**config.mk**
```make
export PLATFORM = asap7
export DESIGN_NAME = nn_param_loader
export DESIGN_NICKNAME = d
export VERILOG_FILES = /design/src/rtl/nn_loader_pkg.sv /design/src/rtl/nn_symbol_shifter.sv /design/src/rtl/nn_param_loader.sv
export SDC_FILE = /design/constraint.sdc
export NUM_CORES = 1
export LEC_CHECK = 0
export CORE_ASPECT_RATIO = 1.1
export CORE_UTILIZATION = 50
export CORNER = BC
export CTS_CLUSTER_DIAMETER = 10
export DETAILED_ROUTE_END_ITERATION = 10
export DONT_BUFFER_PORTS = 1
export GPL_TIMING_DRIVEN = 0
export PLACE_DENSITY_LB_ADDON = 0.12
export SETUP_SLACK_MARGIN = 15.0
export SLEW_MARGIN = 10
export SYNTH_ARGS = -nofsm -noshare
export SYNTH_HDL_FRONTEND = slang
export SYNTH_SLANG_ARGS = --single-unit
export TNS_END_PERCENT = 30
```
**constraint.sdc**
```tcl
# times in ps, capacitances in fF
create_clock -name clk -period 700 [get_ports clk]
set_input_delay 175 -clock clk [delete_from_list [all_inputs] [get_ports clk]]
set_output_delay 175 -clock clk [all_outputs]
set_load 2 [all_outputs]
```
**src/rtl/nn_loader_pkg.sv**
```systemverilog
// Shared target codes, loader states and length-field sizing for nn_param_loader.
package nn_loader_pkg;

    localparam int LEN_BYTES_DEF = 2;
    localparam int LEN_W         = 8 * LEN_BYTES_DEF;
    localparam int NUM_TGT       = 6;

    localparam logic [2:0] TGT_W          = 3'd0;
    localparam logic [2:0] TGT_BETA_SHIFT = 3'd1;
    localparam logic [2:0] TGT_MINUS_TETA = 3'd2;
    localparam logic [2:0] TGT_BN_FACTOR  = 3'd3;
    localparam logic [2:0] TGT_BN_ADDEND  = 3'd4;
    localparam logic [2:0] TGT_INPUTS     = 3'd5;

    typedef enum logic [2:0] {
        IDLE,
        LEN,
        FETCH,
        SHIFT,
        CSUM
    } state_e;

endpackage

```
**src/rtl/nn_symbol_shifter.sv**
```systemverilog
// Holds one payload byte and steps through it LSB-first, PAR_W bits per symbol
// (or the whole byte in wide mode); last flags the byte's final symbol.
module nn_symbol_shifter
    import nn_loader_pkg::*;
#(
    parameter int IN_W  = 8,
    parameter int PAR_W = 2
) (
    input  logic              clk,
    input  logic              rst,
    input  logic              load,
    input  logic              advance,
    input  logic              wide,
    input  logic [IN_W-1:0]   ld_dat,
    output logic [PAR_W-1:0]  sym_par,
    output logic [IN_W-1:0]   sym_byte,
    output logic              last
);
    localparam int SYMS  = IN_W / PAR_W;
    localparam int IDX_W = (SYMS > 1) ? $clog2(SYMS) : 1;

    logic [IN_W-1:0]  dat_q, dat_d;
    logic [IDX_W-1:0] idx_q, idx_d;
    logic             wide_q, wide_d;

    always_comb begin
        dat_d  = dat_q;
        idx_d  = idx_q;
        wide_d = wide_q;
        if (load) begin
            dat_d  = ld_dat;
            idx_d  = '0;
            wide_d = wide;
        end else if (advance) begin
            dat_d = dat_q >> PAR_W;
            idx_d = idx_q + 1'b1;
        end
    end

    always_ff @(posedge clk or posedge rst) begin
        if (rst) begin
            dat_q  <= '0;
            idx_q  <= '0;
            wide_q <= 1'b0;
        end else begin
            dat_q  <= dat_d;
            idx_q  <= idx_d;
            wide_q <= wide_d;
        end
    end

    assign sym_par  = dat_q[PAR_W-1:0];
    assign sym_byte = dat_q;
    assign last     = wide_q || (idx_q == IDX_W'(SYMS - 1));

endmodule

```
**src/rtl/nn_param_loader.sv**
```systemverilog
// Framed byte stream -> one symbol per cycle into the selected SIPO chain; first CE one cycle after
// the first payload byte, gapless while bytes keep coming; in_ready only where a byte can be taken.
// NN_PARAM_LOADER_CHECKSUM_EN adds a trailing checksum byte per frame.
module nn_param_loader
    import nn_loader_pkg::*;
#(
    parameter int LEN_BYTES = LEN_BYTES_DEF,
    parameter int IN_W      = 8,
    parameter int PAR_W     = 2
) (
    input  logic              clk,
    input  logic              rst,
    input  logic [IN_W-1:0]   in_data,
    input  logic              in_valid,
    output logic              in_ready,
    output logic [PAR_W-1:0]  nn_parameters,
    output logic [IN_W-1:0]   inputs,
    output logic              fifo_w_ce,
    output logic              fifo_beta_shift_ce,
    output logic              fifo_minus_teta_ce,
    output logic              fifo_BN_factor_ce,
    output logic              fifo_BN_addend_ce,
    output logic              fifo_inputs_ce,
    output logic              busy,
    output logic              done,
    output logic              err,
    input  logic              clr_err
);
    localparam int LW   = 8 * LEN_BYTES;
    localparam int LB_W = $clog2(LEN_BYTES + 1);

    state_e               state_q, state_d;
    logic [2:0]           tgt_q, tgt_d;
    logic [LW-1:0]        len_q, len_d, rem_q, rem_d;
    logic [LB_W-1:0]      lb_q, lb_d;
    logic [NUM_TGT-1:0]   ce_q, ce_d;
    logic                 busy_q, busy_d, done_q, done_d, err_q, err_d;
    logic                 rdy, xfer, tgt_ok, byte_last, payload_end;
    logic                 sh_load, sh_adv, sh_last;
`ifdef NN_PARAM_LOADER_CHECKSUM_EN
    logic [IN_W-1:0]      sum_q, sum_d, sum_chk;
`endif

    nn_symbol_shifter #(.IN_W(IN_W), .PAR_W(PAR_W)) u_shifter (
        .clk      (clk),
        .rst      (rst),
        .load     (sh_load),
        .advance  (sh_adv),
        .wide     (tgt_q == TGT_INPUTS),
        .ld_dat   (in_data),
        .sym_par  (nn_parameters),
        .sym_byte (inputs),
        .last     (sh_last)
    );

    // Invalid targets never load the shifter; each drained byte counts as one symbol.
    always_comb begin
        tgt_ok    = (tgt_q <= TGT_INPUTS);
        byte_last = sh_last || !tgt_ok;
        rdy       = (state_q == SHIFT) ? (byte_last && (rem_q != '0)) : 1'b1;
        xfer      = in_valid && rdy;
    end

    always_comb begin
        state_d     = state_q;
        tgt_d       = tgt_q;
        len_d       = len_q;
        rem_d       = rem_q;
        lb_d        = lb_q;
        busy_d      = busy_q;
        done_d      = 1'b0;
        err_d       = clr_err ? 1'b0 : err_q;
        sh_load     = 1'b0;
        sh_adv      = 1'b0;
        payload_end = 1'b0;
        ce_d        = '0;
`ifdef NN_PARAM_LOADER_CHECKSUM_EN
        sum_d       = sum_q;
        sum_chk     = sum_q + in_data;
`endif
        unique case (state_q)
            IDLE: if (xfer) begin
                tgt_d   = in_data[2:0];
                lb_d    = '0;
                busy_d  = 1'b1;
                state_d = LEN;
`ifdef NN_PARAM_LOADER_CHECKSUM_EN
                sum_d   = '0;
`endif
                if (in_data[2:0] > TGT_INPUTS) err_d = 1'b1;
            end
            LEN: if (xfer) begin
                len_d = (len_q >> 8) | (LW'(in_data[7:0]) << (LW - 8));
                lb_d  = lb_q + 1'b1;
                if (lb_q == LB_W'(LEN_BYTES - 1)) begin
                    rem_d = len_d;
                    if (len_d == '0) payload_end = 1'b1;
                    else             state_d     = FETCH;
                end
            end
            FETCH: if (xfer) begin
                sh_load = tgt_ok;
                rem_d   = rem_q - 1'b1;
                state_d = SHIFT;
`ifdef NN_PARAM_LOADER_CHECKSUM_EN
                sum_d   = sum_chk;
`endif
            end
            SHIFT: begin
                if (rem_q == '0) begin
                    payload_end = 1'b1;
                end else if (!byte_last) begin
                    sh_adv = 1'b1;
                    rem_d  = rem_q - 1'b1;
                end else if (xfer) begin
                    sh_load = tgt_ok;
                    rem_d   = rem_q - 1'b1;
`ifdef NN_PARAM_LOADER_CHECKSUM_EN
                    sum_d   = sum_chk;
`endif
                end else begin
                    state_d = FETCH;
                end
            end
`ifdef NN_PARAM_LOADER_CHECKSUM_EN
            CSUM: if (xfer) begin
                if (sum_chk != '0) err_d = 1'b1;
                state_d = IDLE;
                done_d  = 1'b1;
                busy_d  = 1'b0;
            end
`endif
            default: state_d = IDLE;
        endcase

        if (payload_end) begin
`ifdef NN_PARAM_LOADER_CHECKSUM_EN
            state_d = CSUM;
`else
            state_d = IDLE;
            done_d  = 1'b1;
            busy_d  = 1'b0;
`endif
        end

        if (state_d == SHIFT && tgt_ok) ce_d[tgt_q] = 1'b1;
    end

    always_ff @(posedge clk or posedge rst) begin
        if (rst) begin
            state_q <= IDLE;
            tgt_q   <= '0;
            len_q   <= '0;
            rem_q   <= '0;
            lb_q    <= '0;
            ce_q    <= '0;
            busy_q  <= 1'b0;
            done_q  <= 1'b0;
            err_q   <= 1'b0;
`ifdef NN_PARAM_LOADER_CHECKSUM_EN
            sum_q   <= '0;
`endif
        end else begin
            state_q <= state_d;
            tgt_q   <= tgt_d;
            len_q   <= len_d;
            rem_q   <= rem_d;
            lb_q    <= lb_d;
            ce_q    <= ce_d;
            busy_q  <= busy_d;
            done_q  <= done_d;
            err_q   <= err_d;
`ifdef NN_PARAM_LOADER_CHECKSUM_EN
            sum_q   <= sum_d;
`endif
        end
    end

    assign in_ready           = rdy && !rst;
    assign fifo_w_ce          = ce_q[TGT_W];
    assign fifo_beta_shift_ce = ce_q[TGT_BETA_SHIFT];
    assign fifo_minus_teta_ce = ce_q[TGT_MINUS_TETA];
    assign fifo_BN_factor_ce  = ce_q[TGT_BN_FACTOR];
    assign fifo_BN_addend_ce  = ce_q[TGT_BN_ADDEND];
    assign fifo_inputs_ce     = ce_q[TGT_INPUTS];
    assign busy               = busy_q;
    assign done               = done_q;
    assign err                = err_q;

endmodule
```
==> summary.txt, run 1 <==
Run status
  – Outcome: complete, no violations

CTS
  – Setup bufs post-CTS: 0
  – Clk Latency, worst-skew pair: 44 ps
  – TritonCTS buffer count: 5
  – PostCTS Resize Cnt: 0
  – H-tree depth: 2
  – CTS clock-pin slew for the worst setup and hold paths: 34 ps
  – CTS tree: done
  – Clock sinks: 51
  – Clk buf depth: 2
  – Hold Buf Count CTS: 0
  – CTS root buf: BUFx2

Drt
  – Drt pass-1 iters: 4
  – Final ANT Viol Nets: 0
  – WL per Instance: 2.07 µm
  – Routed WL: 873 µm
  – Vias: 3012
  – DRC: 0
  – Violation count after the first detailed-route iteration: 110
  – Vias per inst: 7.15

Critical path
  – Buf+Inv Stages, Crit Path: 1
  – Critical path's top delay family: buffers and inverters
  – CP startpoint kind: input pin
  – CP Data Required Time: about 530 ps
  – Arrival @ worst endpoint: between 200 and 300 ps
  – CP Class: in2out
  – Critical Path Fanout Max: 52
  – CP max-delay cell: INVx2
  – Worst r2r src: tgt_q[1]
  – CP startpoint: rst
  – Worst path cell trace: INVx2, AND3x1
  – CP max stage delay: 56 ps
  – Worst Setup End Kind: output pin

Floorplan
  – Die width: 10.7 µm
  – Die Area: 125 µm²
  – Std-Cell Rows: 35
  – DIE HEIGHT: 11.6 µm
  – Core area: 82.2 µm²
  – Starting Density: 0.513
  – Io pins: 32

Placement
  – DP HPWL: 645 µm
  – Gpl congestion: roughly 0.5
  – Port Buf Inserts: 0
  – Setup WS pre-CTS: 238 ps

Timing
  – Final hold viol count: 0
  – Worst-Margin Slew: around 170 ps
  – Setup tns final: 0 ps
  – RSZ-0062 raised after global routing: no
  – Final WS setup: 233 ps
  – Worst rel slew slack: 0.465
  – Final setup vio count: 0
  – Period Utilization, post-route: 0.667
  – Fin. max-slew vios: 0
  – Fmax: 2.14 GHz
  – Post-Route Skew: 5.62 ps
  – Tmin final: around 470 ps

Synth
  – Cell area after technology mapping: 42.1 µm²
  – Mapped Avg Cell Area: 0.144 µm²
  – Register area share after synthesis: 0.459
  – Synth area leader: DFFASRHQNx1
  – Largest cells by area after synthesis: DFFASRHQNx1 (46%), INVx1 (5.1%), AO32x1 (4.7%), NAND2x1 (4.4%), AO21x1 (3.7%)
  – Synth Warn #: 1
  – Top cell type's share of synthesized area: 0.459
  – Post-synth cell types: 40
  – Syn Inst Count: 293
  – Yosys reg bits: 51

Layout
  – Most frequent cells in the layout: DFFASRHQNx1 (51), TIEHIx1 (51), INVx1 (48), NAND2x1 (21), AO21x1 (18)
  – Fin nets: 362
  – ANT cells: 0
  – P&R area growth vs syn: 11.9%
  – Filler cell count: around 470
  – Share of cells above drive strength 1: 0.234

Worst hold path
  – Worst Hold Class: reg2reg
  – Worst Hold Launch: u_shifter.wide_q

Global routing
  – Gr ovfl total: 0
  – Vias in the first global route: 2703
  – Global-route wire length before repair: 1360 µm
  – Overall Global Routing Usage: 0.0869
  – Largest net degree at the start of global routing: 53

Pwr
  – P_leak: 21.4 nW
  – Pwr Density: 13100 mW/mm²
  – Maximum vdd drop: roughly 3000 µV

Run
  – Maxcap violations: 0
[state kept, by name, indices dropped and copies added, names as in the netlist]
name                flops
rem_q                  16
len_q                   8
u_shifter.sym_byte      8
ce_q                    6
tgt_q                   3
lb_q                    2
state_q                 2
u_shifter.idx_q         2
busy                    1
done                    1
err                     1
u_shifter.wide_q        1
[per-stage QoR]
stage               hold slack [ps]  cell area [µm²]  cells  power (mW)   util
floorplan                      37.0             44.3    343       0.523      -
finish                         39.4             47.1    421       0.617  0.574
CTS                            39.9             47.1    421       0.616  0.574
detailed placement             38.3             46.3    413       0.559  0.564
global route                   40.7             47.1    421       0.637  0.574
global placement               38.3             46.3    413       0.557  0.564
[power by group]
group          switching [mW]  leakage, nW  internal, mW
Sequential             0.0458         5.95         0.176
Combinational           0.169         14.9         0.167
Clock                  0.0375        0.576        0.0218
[cell type report]
cell class | count | area (µm²) | area share
Clock inverter | 2 | 0.175 | 0.00371
Tie cell | 51 | 2.23 | 0.0473
Buffer | 16 | 1.57 | 0.0334
Tap cell | 70 | 2.04 | 0.0433
Sequential cell | 51 | 19.3 | 0.410
Multi-Input combinational cell | 175 | 19.0 | 0.402
Inverter | 50 | 2.22 | 0.0470
Clock buffer | 6 | 0.598 | 0.0127
[worst paths after layout]
path                                          to  slack [ps]  cells after the start
max                                     in_ready         233                      2
min                             u_shifter.wide_q          39                      1
max reg2reg                u_shifter.sym_byte[2]         451                      7
min reg2reg                     u_shifter.wide_q          39                      1
max in group asynchronous                lb_q[0]         515                      1
min in group asynchronous                   busy         144                      1
[synthesized netlist by cell type, drive strengths merged]
library cell / n
XNOR2: 2
AND4: 13
OR2: 6
AND2: 10
OR4: 4
AO221: 11
AO22: 3
AND5: 1
AOI221: 1
AND3: 14
OA21: 15
AO21: 18
NOR2: 11
OA211: 3
TIEHI: 1
DFFASRHQN: 51
OAI21: 5
INV: 50
AOI211: 1
AOI21: 4
OR5: 2
AOI22: 1
BUF: 16
OAI22: 1
NAND3: 2
NAND2: 23
OA221: 1
OR3: 5
AO32: 17
NOR3: 1
[logic make-up after synthesis]
family,share of synthesized area
AOI/OAI and AO/OA,0.224
buffers and inverters,0.0897
DFF,0.459
xor gates and xnor gates,0.00762
and+or+nand+nor,0.218
other,0.00104
[metal layers]
layer  GRT usage  share of wire  up-vias  wire length [µm]
M7             0              0        -                 0
M6             0              0        0                 0
M5        0.0210          0.030        0                26
M4        0.0228           0.11       23                94
M3         0.185           0.51      180               449
M2         0.195           0.34     1720               301
M1             -              -     1089                 -
Note: power is estimated with default switching activity, not from simulation.
==> inputs of run 2 (changes only) <==
ABC_AREA = 1   (was unset)
clock period = 396 ps   (was 700 ps; I/O delays follow)
==> summary.txt, run 2 <==
Run status
  – Outcome: complete, no violations (unchanged)

Synth
  – Post-synth cell types: 30 (was 40)
  – Largest cells by area after synthesis: DFFASRHQNx1 (43%), OAI21x1 (8.5%), NOR2x1 (7.0%), INVx1 (6.0%), NAND2x1 (6.0%) (was DFFASRHQNx1 (46%), INVx1 (5.1%), AO32x1 (4.7%), NAND2x1 (4.4%), AO21x1 (3.7%))
  – Register area share after synthesis: 0.429 (was 0.459)
  – Cell area after technology mapping: 45.1 µm² (was 42.1 µm²)
  – Asr flop ratio synth: 1.00 (unchanged)
  – Post-synth top cells: INVx1 (62), DFFASRHQNx1 (51), NOR2x1 (36) (was DFFASRHQNx1 (51), INVx1 (49), NAND2x1 (21))
  – Yosys reg bits: 51 (unchanged)
  – Top cell type's share of synthesized area: 0.429 (was 0.459)
  – Synth Warn #: 1 (unchanged)
  – Synth area leader: DFFASRHQNx1 (unchanged)
  – Dominant synthesized flop cell: DFFASRHQNx1 (unchanged)
  – Mapped Avg Cell Area: 0.133 µm² (was 0.144 µm²)
  – Most frequent cell after synthesis: INVx1 (was DFFASRHQNx1)
  – Syn Inst Count: 338 (was 293)

CTS
  – TritonCTS buffer count: 5 (unchanged)
  – H-tree depth: 2 (unchanged)
  – CTS tree: done (unchanged)
  – PostCTS Resize Cnt: 0 (unchanged)
  – CTS root buf: BUFx2 (unchanged)
  – Hold Buf Count CTS: 0 (unchanged)
  – CTS clock-pin slew for the worst setup and hold paths: 36 ps (was 34 ps)
  – Clk buf depth: 2 (unchanged)
  – Clock sinks: 51 (unchanged)
  – Clk Latency, worst-skew pair: 44 ps (about the same)
  – Setup bufs post-CTS: 0 (unchanged)

Floorplan
  – Io pins: 32 (unchanged)
  – Std-Cell Rows: 36 (was 35)
  – Die width: 11.1 µm (was 10.7 µm)
  – Core area: 87.7 µm² (was 82.2 µm²)
  – Die Area: 132 µm² (was 125 µm²)
  – DIE HEIGHT: 12.0 µm (was 11.6 µm)
  – Starting Density: 0.514 (was 0.513)

Critical path
  – CP startpoint kind: flop (was input pin)
  – CP Class: reg2out (was in2out)
  – Worst Setup End Kind: output pin (unchanged)
  – Critical Path Fanout Max: 7 (was 52)
  – Reg2reg setup slack: 124 ps (was 451 ps)
  – Worst r2r src: rem_q[0] (was tgt_q[1])
  – Reg-to-Reg End: ce_q[1] (was u_shifter.sym_byte[2])
  – Arrival @ worst endpoint: 232 ps (was 292 ps)
  – CP Data Required Time: 297 ps (was 525 ps)
  – Worst reg2reg path depth: 9 (was 7)

Drt
  – Vias per inst: 6.17 (was 7.15)
  – Routed WL: 828 µm (was 873 µm)
  – WL per Instance: 1.77 µm (was 2.07 µm)
  – Final ANT Viol Nets: 0 (unchanged)
  – Vias: 2894 (was 3012)
  – Drt pass-1 iters: 4 (unchanged)
  – Violation count after the first detailed-route iteration: 55 (was 110)
  – DRC: 0 (unchanged)

Worst hold path
  – Worst Hold Launch: rem_q[13] (was u_shifter.wide_q)
  – Worst Hold End: rem_q[13] (was u_shifter.wide_q)
  – Worst Hold Class: reg2reg (unchanged)
  – Worst hold stages: 1 (unchanged)

Global routing
  – Gr ovfl total: 0 (unchanged)
  – Overall Global Routing Usage: 0.0804 (was 0.0869)
  – Global-route wire length before repair: 1340 µm (was 1360 µm)
  – Vias in the first global route: 2785 (was 2703)
  – Largest net degree at the start of global routing: 34 (was 53)

Timing
  – Post-Route Skew: 4.90 ps (was 5.62 ps)
  – Fin. max-slew vios: 0 (unchanged)
  – Final WS setup: 64.8 ps (was 233 ps)
  – RSZ-0062 raised after global routing: no (unchanged)
  – Final hold viol count: 0 (unchanged)
  – Worst rel slew slack: 0.754 (was 0.465)
  – Fmax: 3.02 GHz
  – Final setup vio count: 0 (unchanged)
  – Setup tns final: 0 ps (unchanged)
  – Period Utilization, post-route: 0.836
  – Tmin final: 331 ps
  – Worst-Margin Slew: 78.6 ps (was 171 ps)

Pwr
  – Sw Ratio: 0.481 (was 0.410)
  – Clock share of power: 0.083 (was 0.096)
  – Combinational share of power: 0.588 (was 0.545)
  – Sw Pwr: 577 µW (was 253 µW)
  – Maximum vdd drop: 4200 µV (was 3040 µV)
  – Pwr Density: 23800 mW/mm² (was 13100 mW/mm²)
  – P_leak: 23.2 nW (was 21.4 nW)
  – Reg power frac: 0.329 (was 0.359)
  – Internal: 622 µW (was 364 µW)

Placement
  – Setup WS pre-CTS: 109 ps (was 238 ps)
  – Gpl congestion: 0.546 (was 0.513)
  – DP HPWL: 641 µm (was 645 µm)
  – Placed insts: 461 (was 413)
  – Port Buf Inserts: 0 (unchanged)

Layout
  – Most flops, register: rem_q (unchanged)
  – P&R area growth vs syn: 11.8% (was 11.9%)
  – Share of cells above drive strength 1: 0.161 (was 0.234)
  – Most common cell after layout, fill and taps aside: INVx1
  – Post-Layout Cell Count: 469 (was 421)
  – Most frequent cells in the layout: INVx1 (61), DFFASRHQNx1 (51), TIEHIx1 (51), NOR2x1 (36), OAI21x1 (33) (was DFFASRHQNx1 (51), TIEHIx1 (51), INVx1 (48), NAND2x1 (21), AO21x1 (18))
  – Fin nets: 408 (was 362)
  – ANT cells: 0 (unchanged)
  – Max FFs per register: 16 (unchanged)
  – Filler cell count: 511 (was 466)

Run
  – Maxcap violations: 0 (unchanged)
-- run 2: cell types whose count changed after synthesis, moves of 12 or more --
cell     change
OAI21x1     +28
AOI22x1     +12
NOR2x1      +25
INVx1       +13
AO32x1      -15
-- run 2: worst max path at each step --
stage                        start        to  slack (ps)  cells past startpoint
after floorplan                rst  in_ready          46                      2
after global placement         rst  in_ready          16                      2
after detailed placement  in_valid  rem_q[0]         109                      9
after CTS                 rem_q[0]  in_ready          65                      6
after global routing      rem_q[0]  in_ready          55                      6
final                     rem_q[0]  in_ready          65                      6
-- run 2: logic make-up (layout without fill, tap and decap cells) --
| family | after synthesis | count (layout) | share of synthesized area |
|---|---|---|---|
| flops | 51 | 51 | 0.429 |
| compound gates | 92 | 92 | 0.235 |
| simple gates | 109 | 109 | 0.226 |
| buf+inv | 80 | 89 | 0.0916 |
| other cells | 1 | 51 | 0.000971 |
| xor+xnor | 5 | 5 | 0.0178 |
-- run 2: worst max-delay path, cell delays in order, from the launching register on --
cell and delay (ps):
DFFASRHQNx1 63, NAND2x2 22, NOR2x2 16, NAND2x2 23
NOR3x2 19, NAND2x2 16, AND3x1 25
-- run 2: power groups by stage --
stage	combinational, mW	sequential [mW]	clock [mW]
final	0.705	0.394	0.0995
after global routing	0.739	0.402	0.105
after CTS	0.707	0.395	0.101
after detailed placement	0.706	0.401	0
after global placement	0.697	0.400	0
after floorplan	0.646	0.390	0
-- run 2: routing by layer --
layer | track usage | wire length, µm | part of all wire | vias to the layer above
M1 | - | - | - | 1134
M2 | 0.176 | 320 | 0.39 | 1595
M3 | 0.174 | 417 | 0.50 | 135
M4 | 0.0246 | 65 | 0.079 | 30
M5 | 0.0165 | 24 | 0.029 | 0
M6 | 0 | 0 | 0 | 0
M7 | 0 | 0 | 0 | -
-- run 2: layout make-up --
type                       count  area (µm²)  share of cell area
clock buffer                   6       0.539              0.0107
timing repair buffer           1       0.321             0.00636
sequential                    51        19.3               0.384
clock inverter                 2       0.175             0.00347
inverter                      66        2.96              0.0587
multi-input combinational    206        21.6               0.428
tie                           51        2.23              0.0443
buffer                        14        1.18              0.0234
tap                           72        2.10              0.0417
-- run 2: per-stage QoR --
stage | total power [mW] | hold slack, ps | instance area (µm²) | util
after floorplan | 1.04 | 35.9 | 47.3 | -
after global placement | 1.10 | 37.2 | 49.4 | 0.563
after detailed placement | 1.11 | 37.7 | 49.7 | 0.567
after CTS | 1.20 | 38.9 | 50.4 | 0.575
after global routing | 1.25 | 40.3 | 50.4 | 0.575
final | 1.20 | 39.1 | 50.4 | 0.575
==> inputs of run 3 (changes only) <==
clock period = 306 ps   (was 396 ps; I/O delays follow)
==> summary.txt, run 3 (synthesis gave the netlist of run 2 again) <==
Run status
  – Outcome: complete, no violations (unchanged)

Global routing
  – Gr ovfl total: 0 (unchanged)
  – Global-route wire length before repair: 1360 µm (was 1340 µm)
  – Overall Global Routing Usage: 0.0813 (was 0.0804)
  – Largest net degree at the start of global routing: 53 (was 34)
  – Vias in the first global route: 2822 (was 2785)

Timing
  – Tmin final: 282 ps
  – Worst rel slew slack: 0.467 (was 0.754)
  – RSZ-0062 raised after global routing: no (unchanged)
  – Fmax: 3.54 GHz
  – Final setup vio count: 0 (unchanged)
  – Post-Route Skew: 5.54 ps (was 4.90 ps)
  – Worst-Margin Slew: 170 ps (was 78.6 ps)
  – Final hold viol count: 0 (unchanged)
  – Fin. max-slew vios: 0 (unchanged)
  – Setup tns final: 0 ps (unchanged)
  – Period Utilization, post-route: 0.923
  – WHS: 26.0 ps (was 39.1 ps)

Layout
  – ANT cells: 0 (unchanged)
  – P&R area growth vs syn: 13.8% (was 11.8%)
  – Area of the multi-input gates: 21.6 µm² (about the same)
  – FF+latch area: 19.3 µm² (unchanged)
  – Most frequent cells in the layout: INVx1 (61), DFFASRHQNx1 (51), TIEHIx1 (51), NOR2x1 (35), OAI21x1 (33) (was INVx1 (61), DFFASRHQNx1 (51), TIEHIx1 (51), NOR2x1 (36), OAI21x1 (33))
  – Post-Layout Cell Count: 479 (was 469)
  – Most flops, register: rem_q (unchanged)
  – Final instance area: 51.3 µm² (was 50.4 µm²)
  – Most common cell after layout, fill and taps aside: INVx1 (unchanged)
  – Share of cells above drive strength 1: 0.184 (was 0.161)
  – Max FFs per register: 16 (unchanged)
  – Filler cell count: 489 (was 511)
  – Fin nets: 418 (was 408)

Floorplan
  – DIE HEIGHT: 12.0 µm (unchanged)
  – Die Area: 132 µm² (unchanged)
  – Std-Cell Rows: 36 (unchanged)
  – Starting Density: 0.514 (unchanged)
  – Die width: 11.1 µm (unchanged)
  – Io pins: 32 (unchanged)
  – Core area: 87.7 µm² (unchanged)

Worst hold path
  – Worst Hold Launch: in_data[0] (was rem_q[13])
  – Worst Hold Class: in2reg (was reg2reg)

Critical path
  – CP Data Required Time: 230 ps (was 297 ps)
  – Arrival @ worst endpoint: 206 ps (was 232 ps)
  – CP max-delay cell: DFFASRHQNx1 (unchanged)
  – Worst path cell trace: INVx1, NAND2x1, NAND3x1, NOR2x2, INVx2, AND3x1 (was NAND2x2, NOR2x2, NAND2x2, NOR3x2, NAND2x2, AND3x1)
  – CP Class: reg2out (unchanged)
  – CP max stage delay: 49 ps (was 63 ps)
  – CP startpoint kind: flop (unchanged)
  – Critical Path Fanout Max: 5 (was 7)
  – Worst r2r src: state_q[0] (was rem_q[0])
  – CP startpoint: u_shifter.idx_q[0] (was rem_q[0])
  – Worst Setup End Kind: output pin (unchanged)

Pwr
  – Pwr Density: 31100 mW/mm² (was 23800 mW/mm²)
  – Power, Total: 1.59 mW (was 1.20 mW)
  – P_leak: 23.8 nW (was 23.2 nW)
  – Maximum vdd drop: 6160 µV (was 4200 µV)

Placement
  – Placed insts: 460 (was 461)
  – Port Buf Inserts: 0 (unchanged)
  – DP HPWL: 631 µm (was 641 µm)
  – Placed cell area: 49.4 µm² (was 49.7 µm²)
  – Gpl congestion: 0.560 (was 0.546)

CTS
  – CTS root buf: BUFx2 (unchanged)
  – H-tree depth: 2 (unchanged)
  – TritonCTS buffer count: 5 (unchanged)
  – Hold Buf Count CTS: 0 (unchanged)
  – CTS clock-pin slew for the worst setup and hold paths: 40 ps (was 36 ps)
  – CTS tree: done (unchanged)
  – Clk Latency, worst-skew pair: 45 ps (was 44 ps)
  – Clock sinks: 51 (unchanged)
  – Clk buf depth: 2 (unchanged)

Drt
  – Vias: 2989 (was 2894)
  – Final ANT Viol Nets: 0 (unchanged)
  – Violation count after the first detailed-route iteration: 63 (was 55)
  – WL per Instance: 1.77 µm (about the same)
  – Routed WL: 847 µm (was 828 µm)
  – DRC: 0 (unchanged)
  – Drt pass-1 iters: 3 (was 4)
  – Vias per inst: 6.24 (was 6.17)

Run
  – Maxcap violations: 0 (unchanged)
run 3: layer usage:
metal / vias to the layer above / wire length, µm / track usage
M1: 1154 / - / -
M2: 1666 / 317 / 0.179
M3: 147 / 437 / 0.174
M4: 22 / 68 / 0.0231
M5: 0 / 24 / 0.0194
M6: 0 / 0 / 0
M7: - / 0 / 0
run 3: metrics by stage:
step / util / worst slack [ps]
6_report: 0.585 / 23.6
5_1_grt: 0.585 / 15.7
4_1_cts: 0.580 / 17.0
3_5_place_dp: 0.563 / 40.2
3_3_place_gp: 0.563 / 40.2
2_1_floorplan: - / 57.6
run 3: where the power goes:
group | switching (mW) | leakage (nW) | internal [mW] | total, mW
registers | 0.0928 | 5.74 | 0.401 | 0.494
logic | 0.579 | 17.6 | 0.393 | 0.972
clock network | 0.0950 | 0.480 | 0.0329 | 0.128
total | 0.767 | 23.8 | 0.827 | 1.59
run 3: area by class of cell:
cell class                      count  area share
Tie cell                           51      0.0435
Clock buffer                        5     0.00711
Multi-Input combinational cell    206       0.422
Tap cell                           72      0.0409
Sequential cell                    51       0.377
Timing Repair Buffer               11      0.0188
Clock inverter                      3      0.0105
Inverter                           66      0.0577
Buffer                             14      0.0230
run 3: what timing repair did:
item	in CTS	in global routing
setup buffers	6	5
gates cloned	0	0
pin swaps	1	2
gates resized for setup	0	1
endpoints found under the setup margin	1	1
run 3: final timing paths:
kind,end,depth (start not counted),slack [ps]
worst max register to register,rem_q[0],9,55
worst max-delay path,in_ready,6,24
max in group asynchronous,rem_q[2],1,216
worst min register to register,rem_q[13],1,39
worst min-delay path,u_shifter.sym_byte[0],2,26
min in group asynchronous,ce_q[1],1,49
run 3: critical path, delay by kind of cell, from the launching register on:
family	cells	cell delay, ps
buf+inv	2	30
flops	1	49
simple gates	4	80
